--- src/rtl/action_executor_if.sv ---
// Action-code handshake between the ALU (master) and the action executor (slave).
interface action_executor_if;
    logic [15:0] action_in;
    logic        action_valid;
    logic        action_ready;

    modport master (output action_in, output action_valid, input action_ready);
    modport slave  (input action_in, input action_valid, output action_ready);
endinterface

--- src/rtl/action_executor.sv ---
// Executes ALU action codes as timed vehicle motion; tracks lateral position and forward-enable.
//   state   | meaning
//   STOPPED | vehicle halted, waiting for CONTINUE
//   RESTART | restart delay running, velocity_en still low
//   RUN     | moving forward, ready for steering codes
//   SHIFT   | lateral step in progress, handshake blocked
module action_executor #(
    parameter int X_MIN          = 0,
    parameter int X_MAX          = 15,
    parameter int X_INIT         = 7,
    parameter int MOVE_CYCLES    = 4,
    parameter int RESTART_CYCLES = 8
) (
    input  logic                     clk,
    input  logic                     rst_n,
    action_executor_if.slave         act,
    output logic [3:0]               car_x,
    output logic                     velocity_en,
    output logic                     moving,
    output logic                     reject,
    output logic [15:0]              action_count
);
    localparam int T_MAX = (RESTART_CYCLES > MOVE_CYCLES) ? RESTART_CYCLES : MOVE_CYCLES;
    localparam int TW    = (T_MAX > 1) ? $clog2(T_MAX) : 1;

    typedef enum logic [1:0] {STOPPED, RESTART, RUN, SHIFT} state_t;

    state_t          state_q, state_d;
    logic [TW-1:0]   timer_q, timer_d;
    logic            dir_right_q, dir_right_d;
    logic [3:0]      car_x_d;
    logic            reject_d;
    logic            ready_q;
    logic            accept;
    logic            code_stop, code_left, code_right, code_cont;

    assign act.action_ready = ready_q;
    assign accept     = act.action_valid && ready_q;
    assign code_stop  = (act.action_in == 16'd0);
    assign code_left  = (act.action_in == 16'd1);
    assign code_right = (act.action_in == 16'd2);
    assign code_cont  = (act.action_in == 16'd3);

    always_comb begin
        state_d     = state_q;
        timer_d     = timer_q;
        dir_right_d = dir_right_q;
        car_x_d     = car_x;
        reject_d    = 1'b0;
        case (state_q)
            STOPPED: begin
                if (accept) begin
                    if (code_cont) begin
                        state_d = RESTART;
                        timer_d = TW'(RESTART_CYCLES - 1);
                    end else if (!code_stop) begin
                        reject_d = 1'b1;
                    end
                end
            end
            RESTART: begin
                // STOP wins over timer expiry on the same edge
                if (accept && code_stop) begin
                    state_d = STOPPED;
                end else begin
                    if (accept && !code_cont) reject_d = 1'b1;
                    if (timer_q == '0) state_d = RUN;
                    else               timer_d = timer_q - 1'b1;
                end
            end
            RUN: begin
                if (accept) begin
                    if (code_stop) begin
                        state_d = STOPPED;
                    end else if (code_left) begin
                        if (car_x == 4'(X_MIN)) begin
                            reject_d = 1'b1;
                        end else begin
                            state_d     = SHIFT;
                            dir_right_d = 1'b0;
                            timer_d     = TW'(MOVE_CYCLES - 1);
                        end
                    end else if (code_right) begin
                        if (car_x == 4'(X_MAX)) begin
                            reject_d = 1'b1;
                        end else begin
                            state_d     = SHIFT;
                            dir_right_d = 1'b1;
                            timer_d     = TW'(MOVE_CYCLES - 1);
                        end
                    end else if (!code_cont) begin
                        reject_d = 1'b1;
                    end
                end
            end
            SHIFT: begin
                if (timer_q == '0) begin
                    car_x_d = dir_right_q ? car_x + 4'd1 : car_x - 4'd1;
                    state_d = RUN;
                end else begin
                    timer_d = timer_q - 1'b1;
                end
            end
            default: state_d = STOPPED;
        endcase
    end

    always_ff @(posedge clk or negedge rst_n) begin
        if (!rst_n) begin
            state_q      <= STOPPED;
            timer_q      <= '0;
            dir_right_q  <= 1'b0;
            car_x        <= 4'(X_INIT);
            velocity_en  <= 1'b0;
            moving       <= 1'b0;
            ready_q      <= 1'b1;
            reject       <= 1'b0;
            action_count <= 16'd0;
        end else begin
            state_q      <= state_d;
            timer_q      <= timer_d;
            dir_right_q  <= dir_right_d;
            car_x        <= car_x_d;
            velocity_en  <= (state_d == RUN) || (state_d == SHIFT);
            moving       <= (state_d == SHIFT);
            ready_q      <= (state_d != SHIFT);
            reject       <= reject_d;
            if (accept) action_count <= action_count + 16'd1;
        end
    end
endmodule

--- src/flat_wrapper.sv ---
// flat-port wrapper written by rule: the top's interface ports become plain ports
module action_executor_flat 
#(
    parameter int X_MIN          = 0,
    parameter int X_MAX          = 15,
    parameter int X_INIT         = 7,
    parameter int MOVE_CYCLES    = 4,
    parameter int RESTART_CYCLES = 8
)
  (clk, rst_n, car_x, velocity_en, moving, reject, action_count, act_action_in, act_action_valid, act_action_ready);
  action_executor_if act_i ();
  input  logic clk;
  input  logic rst_n;
  output logic [3:0] car_x;
  output logic velocity_en;
  output logic moving;
  output logic reject;
  output logic [15:0] action_count;
  input wire logic [$bits(act_i.action_in)-1:0] act_action_in;
  input wire logic [$bits(act_i.action_valid)-1:0] act_action_valid;
  output wire logic [$bits(act_i.action_ready)-1:0] act_action_ready;
  assign act_i.action_in = act_action_in;
  assign act_i.action_valid = act_action_valid;
  assign act_action_ready = act_i.action_ready;
  action_executor #(.X_MIN(X_MIN), .X_MAX(X_MAX), .X_INIT(X_INIT), .MOVE_CYCLES(MOVE_CYCLES), .RESTART_CYCLES(RESTART_CYCLES)) u_core (.clk(clk), .rst_n(rst_n), .act(act_i), .car_x(car_x), .velocity_en(velocity_en), .moving(moving), .reject(reject), .action_count(action_count));
endmodule
--- config.mk ---
export PLATFORM = ihp-sg13g2
export DESIGN_NAME = action_executor_flat
export DESIGN_NICKNAME = d
export VERILOG_FILES = /design/src/rtl/action_executor_if.sv /design/src/rtl/action_executor.sv /design/src/flat_wrapper.sv
export SDC_FILE = /design/constraint.sdc
export NUM_CORES = 1
export LEC_CHECK = 0
export BUFFER_PORTS_ARGS = -buffer_cell sg13g2_buf_2
export CORE_MARGIN = 30
export CORE_UTILIZATION = 30
export DETAILED_ROUTE_END_ITERATION = 7
export PLACE_DENSITY = 0.49
export SETUP_SLACK_MARGIN = 0.1
export SYNTH_ARGS = -nofsm -noshare
export SYNTH_HDL_FRONTEND = slang
export SYNTH_SLANG_ARGS = --single-unit
--- constraint.sdc ---
create_clock -name clk -period 1.5 [get_ports clk]
set_input_delay 0.075 -clock clk [delete_from_list [all_inputs] [get_ports clk]]
set_output_delay 0.075 -clock clk [all_outputs]
set_load 0.01 [all_outputs]
==> impl_metrics.tcl, run 1 <==
set metrics [dict create \
    critPathKind "reg2reg" \
    cts-resized-gates 0 \
    leakage_nw 336 \
    synth_area_um2 2540 \
    ys_ff_latch 29 \
    cts_root_buf "buf_4" \
    antenna_found_initial 0 \
    post_drt_wl_per_cell_um 27.4 \
    clk_path_buf_depth 2 \
    skew_ns 0.00339 \
    fin_crit_ns 1.28 \
    antenna_left 0 \
    clk_latency_ns 0.21 \
    syn_nets 159 \
    layout.nets 219 \
    ys_warn_count 1 \
    final_hold_viol_count 0 \
    num_tap_cells 0 \
    path_clk_slew_ns 0.04 \
    cp-end-kind "register" \
    fmax_mhz 779 \
    slew_headroom 0.891 \
    worstPathMaxFanout 4 \
    postCtsHoldBufs 0 \
    crit_required_ns 1.59 \
    finalCritPeriodShare 0.856 \
    grt_pass1_vias 1239 \
    syn2layout_area_growth_pct 22.8 \
    syn_area_per_cell_um2 18.1 \
    die-area_um2 23100 \
    grt_usage 0.0331 \
    ys_types 25 \
    drv_cap 0 \
    rsz0062_at_grt "no" \
    start_util 0.305 \
    setup_viol 0 \
    htreeDepth 3 \
    antenna_cells 0 \
    status "completed" \
    place_hpwl_um 4600 \
    die_w_um 152 \
    drt_pre_antenna_iters 4 \
    hold_path.class "in2async" \
    drt-vias-per-instance 5.66 \
    wl_um 5500 \
    cts.sinks 29 \
    cts_tree "done" \
    power_density_nw_per_um2 582 \
    dr_total_vias 1138 \
    cts_setup_buffers 0 \
    drive_gt1_frac 0.269 \
    tightest_slew_ns 0.273 \
    finalSetupTns_ns 0 \
    die_h_um 152 \
    gp_congestion 0.572 \
    cp.arrival_ns 1.38 \
    grt_pass1_wl_um 8240 \
    drtIter0Drc 36 \
    ys_seq_area_frac 0.559 \
    io_pins 43 \
    drc 0 \
    report.final.slew_viol_count 0 \
    start_kind "register" \
    grt_overflow_total 0 \
    core.rowCount 24 \
    syn_inst 140 \
    core_um2 8320 \
    cts_made_buffers 9 \
    grt_max_degree 9 \
    power_mw 1.82 \
    drv_fanout 0 \
    numPortBuffers 42 \
    vdd_drop_max_uv 2900 \
]
Yosys cell counts (all sizes together):
master / count / area (um^2)
dfrbpq: 29 / 1420
xnor2: 15 / 218
inv: 13 / 70.8
nand3: 9 / 81.6
nor2: 9 / 65.3
a21oi: 8 / 72.6
nand2: 8 / 58.1
nor3: 8 / 79.8
nor4: 6 / 76.2
xor2: 6 / 87.1
nand4: 5 / 54.4
nor2b: 5 / 49.0
and2: 4 / 36.3
o21ai: 4 / 36.3
a221oi: 2 / 29.0
and4: 2 / 29.0
nand2b: 2 / 18.1
a21o: 1 / 12.7
a22oi: 1 / 10.8
and3: 1 / 12.7
nand3b: 1 / 12.7
or2: 1 / 9.07
metrics by stage:
stage / util / area, um^2 / instances / hold slack, ns / setup slack, ns
floorplan: - / 2540 / 140 / 0.172 / 0.232
global placement: 0.357 / 2970 / 189 / 0.273 / 0.137
detailed placement: 0.357 / 2970 / 189 / 0.277 / 0.0867
CTS: 0.375 / 3120 / 201 / 0.0859 / 0.193
global route: 0.375 / 3120 / 201 / 0.0832 / 0.110
finish: 0.375 / 3120 / 201 / 0.0937 / 0.216
sequential cells by signal (all words and copies together), names as in the netlist:
signal,cells
u_core.act.action_ready,1
u_core.state_q,2
u_core.moving,1
u_core.timer_q,3
u_core.car_x,4
u_core.reject,1
u_core.dir_right_q,1
u_core.action_count,16
cell usage in the layout (no fill, tap or decap), types with 4 or more instances in the layout:
cell	instances
nand3_1	9
inv_1	16
buf_1	7
dfrbpq_1	29
a21oi_1	8
nor2b_1	4
buf_2	42
xnor2_1	15
buf_4	9
nor4_1	5
and2_1	4
nor2_1	9
nand4_1	5
o21ai_1	4
nand2_1	8
nor3_1	7
xor2_1	6
where the power goes:
group	internal, mW	switching [mW]
combinational	0.108	0.0956
clock	0.225	0.180
sequential	1.15	0.0551
critical path: stages (launching register included):
cell      delay (ns)
dfrbpq_1        0.22
and2_1          0.14
nand4_1         0.17
nor3_2          0.18
and4_1          0.24
nand3_1         0.11
xnor2_1         0.11
area by class of cell:
cell class	instances	area (um^2)
fillers	547	5200
flip-flops and latches	29	1420
multi-input cells	98	1050
repair buffers	49	432
clock buffers	9	131
inverters	13	70.8
clock inverters	3	16.3
kinds of logic after synthesis:
family / count (synthesis) / synth area share
xor gates and xnor gates: 21 / 0.120
and+or+nand+nor: 61 / 0.229
AOI/OAI and AO/OA: 16 / 0.0636
DFF: 29 / 0.559
buffers and inverters: 13 / 0.0279
per-layer routing:
metal	share of wire	wire length, um	global-route usage	up-vias
Metal5	0	0	0	-
Metal4	0.0015	8	0	0
Metal3	0.53	2890	0.0603	4
Metal2	0.47	2600	0.0733	504
Metal1	-	-	-	630
worst paths after layout:
kind / slack, ns / depth (start not counted) / from / to
max: 0.22 / 6 / u_core.action_count[1] / u_core.action_count[15]
min: 0.09 / 1 / rst_n / u_core.moving
max reg2reg: 0.22 / 6 / u_core.action_count[1] / u_core.action_count[15]
min reg2reg: 0.29 / 1 / u_core.action_count[2] / u_core.action_count[2]
max in group asynchronous: 1.00 / 3 / rst_n / u_core.action_count[10]
min in group clk: 0.11 / 3 / act_action_valid / u_core.reject
Power figures use the tool's default switching activity.
==> inputs of run 2 (changes only) <==
--- a/config.mk
+++ b/config.mk
@@ -9,7 +9,7 @@
 export CORE_MARGIN = 30
 export CORE_UTILIZATION = 30
 export DETAILED_ROUTE_END_ITERATION = 7
-export PLACE_DENSITY = 0.49
+export PLACE_DENSITY = 0.51
 export SETUP_SLACK_MARGIN = 0.1
 export SYNTH_ARGS = -nofsm -noshare
 export SYNTH_HDL_FRONTEND = slang
==> constraint.sdc (replaced) <==
create_clock -name clk -period 1.1 [get_ports clk]
set_input_delay 0.055 -clock clk [delete_from_list [all_inputs] [get_ports clk]]
set_output_delay 0.055 -clock clk [all_outputs]
set_load 0.01 [all_outputs]
==> run 2 against run 1 <==
  * Clock-buffer cell count up 4
  * Final cell count up 19%
  * Register-to-register slack worse by 0.19 ns
  * Global-route usage up 0.16 points
  * Worst setup slack worse by 0.19 ns
  * Die area unchanged
  * Critical endpoint unchanged
  * Highest routed layer unchanged
==> impl_metrics.tcl, run 2 (synthesis results as in run 1) <==
set metrics [dict create \
    worstSetupEndpoint "u_core.action_count[15]" \
    drive_gt1_frac 0.351 \
    reg_top3 "u_core.action_count (16), u_core.car_x (4), u_core.timer_q (3)" \
    p_clk_frac 0.238 \
    die_h_um 152 \
    clk_latency_ns 0.22 \
    place_hpwl_um 4570 \
    rsz0062_at_grt "yes" \
    wl_um 5800 \
    grt_pass1_wl_um 8650 \
    numPortBuffers 42 \
    cellInternalPower_mw 2.13 \
    rr_startpoint "u_core.action_count[1]" \
    start_util 0.305 \
    leakage_nw 315 \
    power_density_nw_per_um2 748 \
    cp_top_family "simple AND/OR/NAND/NOR gates" \
    die_w_um 152 \
    tightest_slew_ns 0.231 \
    critPathKind "reg2reg" \
    crit_buf_inv 0 \
    clk_path_buf_depth 2 \
    metal4_length_um 41 \
    start_kind "register" \
    grt_usage 0.0347 \
    post-route-util 0.425 \
    final_hold_viol_count 0 \
    slew_headroom 0.908 \
    htreeDepth 3 \
    drv_fanout 0 \
    final_common_cell "buf_2" \
    grt_overflow_total 0 \
    worstPathCellList "and2_1, nand4_1, nor3_2, and4_1, nand3_1, xnor2_1" \
    fin_crit_ns 1.07 \
    die-area_um2 23100 \
    largest_reg_flops 16 \
    core_um2 8320 \
    seqPwrFrac 0.614 \
    cp_num_cells 6 \
    io_pins 43 \
    antenna_found_initial 0 \
    reg2reg_slack_ns 0.03 \
    cts.sinks 29 \
    drv_cap 0 \
    drt-vias-per-instance 5.24 \
    syn2layout_area_growth_pct 39.0 \
    gp_congestion 0.568 \
    setup_viol 0 \
    cp_slowest_stage_delay_ns 0.19 \
    cp.arrival_ns 1.17 \
    finalCritPeriodShare 0.973 \
    hold_path.class "in2async" \
    timing.rr.end "u_core.action_count[15]" \
    dr_total_vias 1253 \
    drtIter0Drc 62 \
    p_sw_frac 0.194 \
    metal2Wirelength_um 3010 \
    p_comb_frac 0.148 \
    fmax_mhz 934 \
    worstPathMaxFanout 3 \
    cts_root_buf "buf_4" \
    grt_max_degree 9 \
    vdd_drop_max_uv 5350 \
    postCtsHoldBufs 0 \
    final_cell_mix "48 x buf_2, 39 x buf_1, 20 x dfrbpq_1, 15 x inv_1, 15 x xnor2_1" \
    hold_ws_ns 0.0729 \
    post_drt_wl_per_cell_um 24.3 \
    status "completed" \
    wl_metal3_um 2750 \
    skew_ns 0.00551 \
    switchingPower_mw 0.513 \
    num_tap_cells 0 \
    ff2ff_path_depth 6 \
    crit_start "u_core.action_count[1]" \
    antenna_cells 0 \
    top_register "u_core.action_count" \
    cts_tree "done" \
    crit_required_ns 1.20 \
    slowest_stage "dfrbpq_2" \
    antenna_left 0 \
    cts_made_buffers 9 \
    report.final.slew_viol_count 0 \
    cp-end-kind "register" \
    drt_pre_antenna_iters 4 \
    path_clk_slew_ns 0.04 \
    core.rowCount 24 \
    layout.nets 253 \
    grt_pass1_vias 1313 \
    drc 0 \
]
-- run 2: changes by cell type in the layout (fill, tap and decap cells not counted), sizes merged --
cell  before  now
buf       58   96
-- run 2: stage by stage --
step,power [mW],cell area [um^2],setup TNS [ns],worst slack (ns),std cells
4_1_cts,2.66,3480,0,0.0166,235
2_1_floorplan,1.79,2620,-0.121,-0.0728,140
5_1_grt,2.76,3530,-0.271,-0.0680,239
3_5_place_dp,2.02,3210,-0.123,-0.0578,211
3_3_place_gp,2.00,3210,-0.0631,-0.0631,211
6_report,2.64,3530,0,0.0299,239
-- run 2: area by class of cell --
cell class,count,area [um^2]
fill,528,4790
sequential,29,1440
multi-input combinational,98,1160
timing repair buffer,83,689
clock buffer,13,160
inverter,13,72.6
clock inverter,3,16.3
-- run 2: timing repair --
item / in CTS / in global routing
resized for setup: 8 / 9
hold endpoints to repair: 0 / 0
pin swaps: 3 / 9
setup buffers: 8 / 4
setup endpoints to repair: 15 / 20
-- run 2: power by group through the flow --
| stage | logic [mW] | registers, mW | clock network [mW] |
|---|---|---|---|
| finish | 0.392 | 1.62 | 0.628 |
| global route | 0.438 | 1.63 | 0.694 |
| CTS | 0.397 | 1.62 | 0.647 |
| detailed placement | 0.385 | 1.64 | 0 |
| global placement | 0.374 | 1.63 | 0 |
| floorplan | 0.107 | 1.68 | 0 |
-- run 2: layer usage --
metal | vias up | part of all wire | track usage
Metal1 | 699 | - | -
Metal2 | 542 | 0.52 | 0.0851
Metal3 | 12 | 0.47 | 0.0569
Metal4 | 0 | 0.0071 | 0
Metal5 | - | 0 | 0
-- run 2: how the worst min path moves through the flow --
stage / from / to / slack [ns] / cells past startpoint
2_1_floorplan: rst_n / u_core.act.action_ready / 0.15 / 0
3_3_place_gp: u_core.action_count[15] / u_core.action_count[15] / 0.27 / 1
3_5_place_dp: u_core.action_count[15] / u_core.action_count[15] / 0.27 / 1
4_1_cts: rst_n / u_core.state_q[1] / 0.06 / 1
5_1_grt: rst_n / u_core.state_q[1] / 0.05 / 1
6_report: rst_n / u_core.state_q[1] / 0.07 / 1
==> inputs of run 3 (changes only) <==
--- a/config.mk
+++ b/config.mk
@@ -6,7 +6,7 @@
 export NUM_CORES = 1
 export LEC_CHECK = 0
 export BUFFER_PORTS_ARGS = -buffer_cell sg13g2_buf_2
-export CORE_MARGIN = 30
+export CORE_MARGIN = 20
 export CORE_UTILIZATION = 30
 export DETAILED_ROUTE_END_ITERATION = 7
 export PLACE_DENSITY = 0.51
==> run 3 against run 2 <==
  * The run now ends with setup timing unresolved
  * Clock-buffer cell count is the same
  * Combinational power is 4% higher
  * Wire length shrank 1.7%
  * Critical path depth rose by 2
  * Via count rose by 4.3%
==> impl_metrics.tcl, run 3 (synthesis results as in run 1) <==
set metrics [dict create \
    leakage_nw 293 \
    slew_headroom 0.910 \
    grt_pass1_wl_um 8840 \
    antenna_found_initial 0 \
    hold_path.class "in2async" \
    largest_reg_flops 16 \
    layout.cells.non_filler 244 \
    p_clk_frac 0.236 \
    critPathKind "reg2reg" \
    violations "setup timing" \
    fin_crit_ns 1.12 \
    seqPwrFrac 0.610 \
    finalSetupTns_ns -0.0262 \
    cts_root_buf "buf_4" \
    num_tap_cells 0 \
    core.rowCount 23 \
    p_comb_frac 0.154 \
    drtIter0Drc 33 \
    die_h_um 132 \
    cellInternalPower_mw 2.13 \
    wl_um 5710 \
    fill_cells 488 \
    dr_total_vias 1307 \
    final_cell_mix "51 x buf_2, 39 x buf_1, 21 x dfrbpq_1, 16 x inv_1, 15 x xnor2_1" \
    worstPathMaxFanout 3 \
    cp.arrival_ns 1.22 \
    report.final.slew_viol_count 0 \
    clk_latency_ns 0.22 \
    place_hpwl_um 4430 \
    ff2ff_path_depth 8 \
    path_clk_slew_ns 0.04 \
    post_drt_wl_per_cell_um 23.4 \
    crit_required_ns 1.20 \
    status "finished, violations left" \
    layout.nets 258 \
    tightest_slew_ns 0.225 \
    core_um2 7970 \
    grt_usage 0.0465 \
    dp_cells 215 \
    htreeDepth 3 \
    fmax_mhz 895 \
    timing.final.ws_setup_ns -0.0179 \
    postCtsHoldBufs 0 \
    top_register "u_core.action_count" \
    finalCritPeriodShare 1.02 \
    drt_pre_antenna_iters 4 \
    drive_gt1_frac 0.369 \
    clk_path_buf_depth 2 \
    reg_top3 "u_core.action_count (16), u_core.car_x (4), u_core.timer_q (3)" \
    p_sw_frac 0.194 \
    vdd_drop_max_uv 3960 \
    start_util 0.319 \
    final_hold_viol_count 0 \
    grt_overflow_total 0 \
    regArea_um2 1440 \
    start_kind "register" \
    cts.sinks 29 \
    io_pins 43 \
    multiInputGateArea_um2 1160 \
    switchingPower_mw 0.512 \
    die-area_um2 17400 \
    power_mw 2.64 \
    gp_congestion 0.583 \
    antenna_left 0 \
    grt_max_degree 9 \
    drv_fanout 0 \
    numPortBuffers 42 \
    power_density_nw_per_um2 736 \
    final_common_cell "buf_2" \
    drt-vias-per-instance 5.36 \
    cp-end-kind "register" \
    syn2layout_area_growth_pct 41.4 \
    antenna_cells 0 \
    skew_ns 0.00719 \
    die_w_um 132 \
    post-route-util 0.450 \
    cts_made_buffers 9 \
    grt_pass1_vias 1358 \
    cts_tree "done" \
    rsz0062_at_grt "yes" \
    setup_viol 2 \
    drc 0 \
    drv_cap 0 \
]
run 3: cell count changes in the layout (fill, tap and decap cells not counted), sizes merged:
| cell | previous run | this run |
|---|---|---|
| buf | 96 | 101 |
run 3: timing repair:
action | in CTS | in global routing
cloned | 0 | 0
setup buffers | 8 | 5
gates resized for setup | 7 | 11
pin swaps | 6 | 7
setup endpoints to repair | 15 | 18
run 3: routing by layer:
layer	up-vias	track usage	part of all wire	routed length, um
Metal5	-	0	0	0
Metal2	582	0.120	0.56	3180
Metal4	0	0	0.0058	33
Metal3	9	0.0720	0.44	2490
Metal1	716	-	-	-
run 3: path summary, 6_finish.rpt:
path / start / to / slack, ns
max: u_core.action_count[1] / u_core.action_count[14] / -0.02
min: rst_n / u_core.state_q[1] / 0.08
max reg2reg: u_core.action_count[1] / u_core.action_count[14] / -0.02
min reg2reg: u_core.action_count[14] / u_core.action_count[14] / 0.29
max in group asynchronous: rst_n / u_core.action_count[13] / 0.68
min in group clk: act_action_in[1] / u_core.reject / 0.15
run 3: cell type report:
| cell class | instances | share of cell area |
|---|---|---|
| clock buffer | 13 | 0.0445 |
| multi-input combinational | 98 | 0.324 |
| timing repair buffer | 88 | 0.208 |
| inverter | 13 | 0.0197 |
| clock inverter | 3 | 0.00455 |
| sequential | 29 | 0.400 |
run 3: power groups by stage:
stage,clock network [mW],registers [mW],logic (mW)
2_1_floorplan,0,1.68,0.107
4_1_cts,0.639,1.61,0.408
6_report,0.623,1.61,0.408
5_1_grt,0.687,1.62,0.453
3_3_place_gp,0,1.63,0.382
3_5_place_dp,0,1.63,0.394
run 3: worst max-delay path: stages (launching register included):
cell,delay (ns)
dfrbpq_2,0.18
and2_1,0.10
nand4_1,0.13
buf_4,0.11
nor3_2,0.07
and4_1,0.18
buf_2,0.10
nand2_2,0.04
xnor2_1,0.08
run 3: through the flow:
stage / hold slack, ns / setup WS (ns) / instance area, um^2
2_1_floorplan: 0.152 / -0.0728 / 2620
3_3_place_gp: 0.270 / -0.0781 / 3250
3_5_place_dp: 0.285 / -0.137 / 3250
4_1_cts: 0.0784 / -0.0163 / 3520
5_1_grt: 0.0807 / -0.118 / 3590
6_report: 0.0818 / -0.0179 / 3590
